==> config.mk <==
export PLATFORM = asap7
export DESIGN_NAME = univ_shift_reg
export DESIGN_NICKNAME = d
export VERILOG_FILES = /design/src/rtl/univ_shift_reg.sv
export SDC_FILE = /design/constraint.sdc
export NUM_CORES = 1
export LEC_CHECK = 0
export ABC_CLOCK_PERIOD_IN_PS = 1340
export BUFFER_PORTS_ARGS = -buffer_cell BUFx2_ASAP7_75t_R
export CAP_MARGIN = 25
export CORE_MARGIN = 1.2
export CORE_UTILIZATION = 50
export CORNER = WC
export DETAILED_ROUTE_END_ITERATION = 8
export PLACE_DENSITY = 0.85
export SYNTH_ARGS = -nofsm -noshare
export SYNTH_HDL_FRONTEND = slang
export SYNTH_SLANG_ARGS = --single-unit
export TNS_END_PERCENT = 10
==> constraint.sdc <==
# times in ps, capacitances in fF
create_clock -name clk -period 1340 [get_ports clk]
set_clock_uncertainty 10 [all_clocks]
set_input_delay 201 -clock clk [delete_from_list [all_inputs] [get_ports clk]]
set_output_delay 201 -clock clk [all_outputs]
set_load 0.5 [all_outputs]
==> src/rtl/univ_shift_reg.sv <==
// -----------------------------------------------------------------------------
// univ_shift_reg
//   Parametrised universal datapath register. It can hold, parallel-load,
//   shift or rotate in either direction, increment and decrement. It has
//   serial in/out, a carry/borrow flag and a zero flag.
//
// Parameters
//   WIDTH      register width in bits (>= 2)
//   RESET_VAL  value of q after async reset or synchronous clear
//
// Ports
//   clk      rising-edge clock
//   reset_n  asynchronous active-low reset (q=RESET_VAL, sout=0, co=0)
//   clr_n    synchronous active-low clear, same effect as reset; beats en_n
//   en_n     active-low enable; high holds q, sout and co
//   mode     operation select (see mode_e)
//   d        parallel load data
//   sin_l    serial bit entering the LSB on shift-left
//   sin_r    serial bit entering the MSB on shift-right
//   q        registered data output
//   sout     registered; last bit shifted or rotated out
//   co       registered; carry (inc) or borrow (dec) of the last count
//   zero     combinational; high when q is all zeros
// -----------------------------------------------------------------------------
module univ_shift_reg #(
  parameter int               WIDTH     = 8,
  parameter logic [WIDTH-1:0] RESET_VAL = '0
) (
  input  logic             clk,
  input  logic             reset_n,
  input  logic             clr_n,
  input  logic             en_n,
  input  logic [2:0]       mode,
  input  logic [WIDTH-1:0] d,
  input  logic             sin_l,
  input  logic             sin_r,
  output logic [WIDTH-1:0] q,
  output logic             sout,
  output logic             co,
  output logic             zero
);

  typedef enum logic [2:0] {
    MODE_HOLD = 3'b000,
    MODE_LOAD = 3'b001,
    MODE_SHL  = 3'b010,
    MODE_SHR  = 3'b011,
    MODE_ROTL = 3'b100,
    MODE_ROTR = 3'b101,
    MODE_INC  = 3'b110,
    MODE_DEC  = 3'b111
  } mode_e;

  logic [WIDTH-1:0] r_q;
  logic             r_sout;
  logic             r_co;

  mode_e            w_mode;
  logic             w_all_ones;
  logic             w_all_zero;

  assign w_mode     = mode_e'(mode);
  assign w_all_ones = &r_q;
  assign w_all_zero = ~|r_q;

  // NOTE: state registers use non-blocking assignments so that every branch
  // reads the pre-edge value of r_q. For example, sout takes the old MSB while
  // q shifts.
  always_ff @(posedge clk or negedge reset_n) begin
    if (!reset_n) begin
      r_q    <= RESET_VAL;
      r_sout <= 1'b0;
      r_co   <= 1'b0;
    end else if (!clr_n) begin
      r_q    <= RESET_VAL;
      r_sout <= 1'b0;
      r_co   <= 1'b0;
    end else if (!en_n) begin
      // Flags are only touched by their own mode group and hold otherwise.
      case (w_mode)
        MODE_HOLD: ;
        MODE_LOAD: r_q <= d;
        MODE_SHL: begin
          r_q    <= {r_q[WIDTH-2:0], sin_l};
          r_sout <= r_q[WIDTH-1];
        end
        MODE_SHR: begin
          r_q    <= {sin_r, r_q[WIDTH-1:1]};
          r_sout <= r_q[0];
        end
        MODE_ROTL: begin
          r_q    <= {r_q[WIDTH-2:0], r_q[WIDTH-1]};
          r_sout <= r_q[WIDTH-1];
        end
        MODE_ROTR: begin
          r_q    <= {r_q[0], r_q[WIDTH-1:1]};
          r_sout <= r_q[0];
        end
        MODE_INC: begin
          r_q  <= r_q + 1'b1;
          r_co <= w_all_ones;  // wrap from all-ones to zero
        end
        MODE_DEC: begin
          r_q  <= r_q - 1'b1;
          r_co <= w_all_zero;  // wrap from zero to all-ones
        end
        default: ;
      endcase
    end
  end

  assign q    = r_q;
  assign sout = r_sout;
  assign co   = r_co;
  assign zero = w_all_zero;

endmodule

* Yosys cells after proc, flatten, opt, wreduce, memory -nomap -nowiden
Cells that the tools add are included.
** Cells by class
- Add/subtract/negate cells :: 2
- Equality and inequality tests :: 11
- Muxes and demuxes :: 9
- Reduce and logical (&&, ||, !) cells :: 8
** Operators by type and width (count)
- 8-bit case mux with 7 select lines :: 1
- 8-bit 2-to-1 mux :: 2
- 3-bit equality test, second input constant :: 4
- 8-bit by 1-bit adder with 8-bit output, second input constant :: 1
- 8-bit by 1-bit inequality test with 1-bit output, second input constant :: 1
- 8-bit AND reduction :: 1
- 8-bit OR reduction :: 1
- 8-bit by 1-bit subtractor with 8-bit output, second input constant :: 1
- 3-bit by 2-bit equality test with 1-bit output, second input constant :: 2
- 2-bit AND reduction :: 3
- 1-bit 2-to-1 mux :: 4
- 1-bit case mux with 2 select lines :: 2
- 2-bit OR reduction :: 2
- 3-bit by 1-bit equality test with 1-bit output, second input constant :: 1
- 3-bit by 1-bit inequality test with 1-bit output, second input constant :: 1
- 3-bit inequality test, second input constant :: 1
- 2-bit inequality test, second input constant :: 1
- 1-bit zero test :: 1
** Storage, ports and cells
- Flip-flop bits (word level) :: 10
- Output and inout bits :: 11
- Word-level logic and storage cells :: 33

* Logic depth before layout (Yosys ltp)
- Depth in word-level cells :: 5
- Gate-level depth with buffers :: 11
- Depth with buffers taken out :: 9

* Worst setup path after synthesis
Ideal clock, no wire load.
- Path type :: input -> register
- Start point :: input port mode[2]
- End point :: register r_q[4] (netlist: q[4])
- Library setup time :: 12.6 ps
- Arrival :: 593.6 ps
- Data required time :: 1317.4 ps
- Path slack :: 723.8 ps
- Stages on the path :: 11
- Cells stage by stage :: BUFx6f -> AND3x4 -> BUFx12f -> INVx8 -> FAx1 -> INVx1 -> AND3x1 -> AO21x1 -> XNOR2x2 -> AO222x2 -> AO22x1
** On the way
- Cells in the longest elaborated chain, start to end :: 4
** Ends and longest elaborated chain
- start, declared :: line 33 : input logic [2:0] mode,
- 3-bit equality test (tied with other cells) :: line 80 : case (w_mode)
- 8-bit case mux with 7 select lines :: line 80
- 8-bit 2-to-1 mux :: line 78 : end else if (!en_n) begin
- 8-bit 2-to-1 mux :: line 74 : end else if (!clr_n) begin
- end signal, assigned :: line 84 : r_q <= {r_q[WIDTH-2:0], sin_l};
- end signal, assigned :: line 88 : r_q <= {sin_r, r_q[WIDTH-1:1]};
- end signal, assigned :: line 92 : r_q <= {r_q[WIDTH-2:0], r_q[WIDTH-1]};
- end, declared :: line 54 : logic [WIDTH-1:0] r_q;
Several ways; a longest one is shown, not always the timed one. The select of a mux whose other input is x is not followed.
A chain may end at the register's enable or synchronous reset.

* Worst setup path after layout
- Start point :: input port mode[0]
- End point :: register r_q[4] (netlist: q[4])
Same word-level chain as after synthesis.

==> metrics <==
multi-input gate area in the final layout=roughly 10 sq um; r2r setup slk=roughly 850 ps; die area=around 65 sq um; Buf+Inv Stages, Crit Path=3; Fillers=171; fmax=between 1500 and 2000 MHz; WHS Path Cells=3; CP Capture Type=register; Critical Path RT=~1400 ps; DPL Wire Length=roughly 280 microns; register area=3.791 sq um; Cell variety after synth=34; GPL Wtd Cong=0.5001; CTS HTree Levels=1; CTS Sinks=10; Site Rows=20; pin count of the biggest net entering global routing=23; crit start category=input port; RR Startpoint=q[1]; Max Buffers Root-to-Sink=2; MaxCap Viol Count=0; postcts setup bufs=0; Pint=~0.013 mW; grt total ovfl=0; Setup violations, final=0; Clock Latency Late Sink=58 ps; Psw=~0.0070 mW; Synth async-reset ratio=100.0%; CP max stage delay=between 80 and 90 ps; Resized cells post-CTS=0; Avg Cell Area, Syn=around 0.13 sq um; Core ar.=30.33 sq um; outcome=finished clean; minimum clock period=about 630 ps; Final #Nets=around 180; sequential area share after synthesis=23.49%; n_diodes=0; initial drt markers=36; Top Ports=28; CTS root buf=BUFx2; max-slew violations=0; Hold Crit Class=reg2reg; die span in y=between 8 and 9 microns; Slew HR=between 50% and 60%; RR Endpoint=q[4]; initial core utilization=53.22%; unrepaired setup endpoints after global routing=false; Hold Startpoint=co; share of layout cells above drive strength 1=between 40% and 50%; design area=around 19 sq um; cts hold-fix bufs=0; Total GRT Usage=6.442%; final wirelength=342 microns; most common flop cell mapped by yosys=DFFASRHQNx1; TNS Setup=0 ps; Net Sw Frac=between 30% and 40%; clock slew at reported path FFs=29 ps; yosys warns=1; Initial DRT Pass Iterations=2; worst hold endpoint=co; Worst-Margin Slew=129.8 ps; synth-to-layout area growth=17.98%; crit path kind=in2reg; FF+latch count, synth=10; cell area after synthesis=16.14 sq um; Final Cycle Share=approximately 47%; wire per inst=roughly 1.7 microns; Port Buffers=27; TritonCTS Buffers=3; placed cell areas=18.65 sq um; crit path from=mode[0]; antenna-violating nets left=0; Worst Path Arrival=~670 ps; DR DRC count=0; Vias/cell=just under 7; Pleak=roughly 210 nW; Peak VDD IR=558.5 uV; vias in the first global route=roughly 1200; global-route wire length before repair=approximately 560 microns; CTS tree=built; cell family with most CP delay=compound AO/OA/AOI/OAI gates; clock share of power=approximately 30%; final hold vios=0; Seq pwr share=between 20% and 30%; Reg2Reg Depth=7; Synth Instances=129; P per Cell Area=~1100 mW/mm^2; slowest library cell on the worst path=AND3x4; vias=1346; Combinational Power Share=42.8%; worst path cell trace=BUFx2, AND3x4, INVx8, FAx1, INVx1, AND3x1, AO21x1, XNOR2x2, AO222x2, AO22x1; Die W=a little over 8 microns; Max FO, Critical Path=22
[sequential cells by signal, indices dropped and copies added, names as in the netlist]
name,flops
q,8
co,1
sout,1
[tightest hold or removal path, cell delays in order (launching register included)]
cell and delay [ps]:
DFFASRHQNx1 79, INVx1 16, AO21x1 28, AND3x1 23
[worst max path at each step]
stage	to	cells past startpoint
after floorplan	q[4]	11
after global placement	q[4]	10
after detailed placement	q[4]	10
after CTS	q[4]	10
after global routing	q[4]	10
final	q[4]	10
[power by group through the flow]
stage	registers (mW)	clock network [mW]	logic (mW)
6_report	0.00580	0.00603	0.00885
5_1_grt	0.00585	0.00634	0.00928
3_3_place_gp	0.00588	0	0.00874
2_1_floorplan	0.00539	0	0.00758
3_5_place_dp	0.00590	0	0.00883
4_1_cts	0.00579	0.00597	0.00884
[cells in the final DEF, fill, tap and decap left out, drive strengths merged, types with 2 or more instances in the layout]
cell type,synthesis,layout
AND2,4,4
AO22,6,6
OR4,2,2
TIEHI,1,10
DFFASRHQN,10,10
OR3,4,4
OA211,3,3
XNOR2,11,11
OA21,6,6
OR5,2,2
AO21,17,17
NAND2,4,4
AND3,6,6
BUF,10,31
NOR2,5,5
AND4,6,6
OR2,2,2
INV,17,17
AO222,5,5
[final cells by class]
| type | count | area share, % |
|---|---|---|
| clock buffers | 4 | 2.067 |
| multi-input cells | 91 | 54.82 |
| flip-flops and latches | 10 | 19.91 |
| repair buffers | 27 | 10.34 |
| inverters | 17 | 4.441 |
| well taps | 40 | 6.126 |
| tie cells | 10 | 2.297 |
[per-stage QoR]
step	hold slack [ps]	power (mW)	util, %	setup slack, ps	cells
after floorplan	108.7	0.01296	-	723.8	138
after global placement	111.1	0.01462	61.49	656.4	195
after detailed placement	113.2	0.01472	61.49	649.0	195
after CTS	112.8	0.02060	62.79	710.6	199
after global routing	116.3	0.02146	62.79	699.9	199
final	111.0	0.02068	62.79	706.8	199
[synthesized netlist by cell type (2+ instances only)]
| master | number | area [sq um] |
|---|---|---|
| AO21x1 | 17 | 1.487 |
| INVx1 | 16 | 0.6998 |
| DFFASRHQNx1 | 10 | 3.791 |
| XNOR2x2 | 8 | 1.283 |
| AND4x1 | 6 | 0.6124 |
| BUFx2 | 6 | 0.4374 |
| OA21x2 | 6 | 0.6124 |
| AND3x1 | 5 | 0.4374 |
| AO222x2 | 5 | 0.8748 |
| AO22x1 | 5 | 0.6561 |
| NOR2x1 | 5 | 0.4374 |
| AND2x2 | 4 | 0.3499 |
| NAND2x1 | 4 | 0.3499 |
| OR3x1 | 4 | 0.3499 |
| OA211x2 | 3 | 0.3499 |
| XNOR2x1 | 3 | 0.5249 |
| BUFx3 | 2 | 0.1750 |
| OR2x2 | 2 | 0.1750 |
| OR4x1 | 2 | 0.2041 |
| OR5x1 | 2 | 0.2333 |
[metal layers]
metal  track usage [%]  vias to the layer above  routed length [microns]
M5               2.984                        0                       19
M1                   -                      509                        -
M3               13.06                      101                      172
M2               13.49                      720                      117
M7                   0                        -                        0
M6                   0                        0                        0
M4               1.798                       16                       32
[cells by family (layout without fill, tap and decap cells)]
logic type / count (synthesis) / in the layout / share of synthesized area (%)
XOR/XNOR: 12 / 12 / 12.20
AO/OA/AOI/OAI: 42 / 42 / 29.72
other: 1 / 10 / 0.2710
adder cells (fa/ha/maj): 1 / 1 / 1.265
buffers and inverters: 27 / 48 / 11.56
flip-flops: 10 / 10 / 23.49
AND/OR/NAND/NOR: 36 / 36 / 21.50
Note: power is estimated with default switching activity, not from simulation.
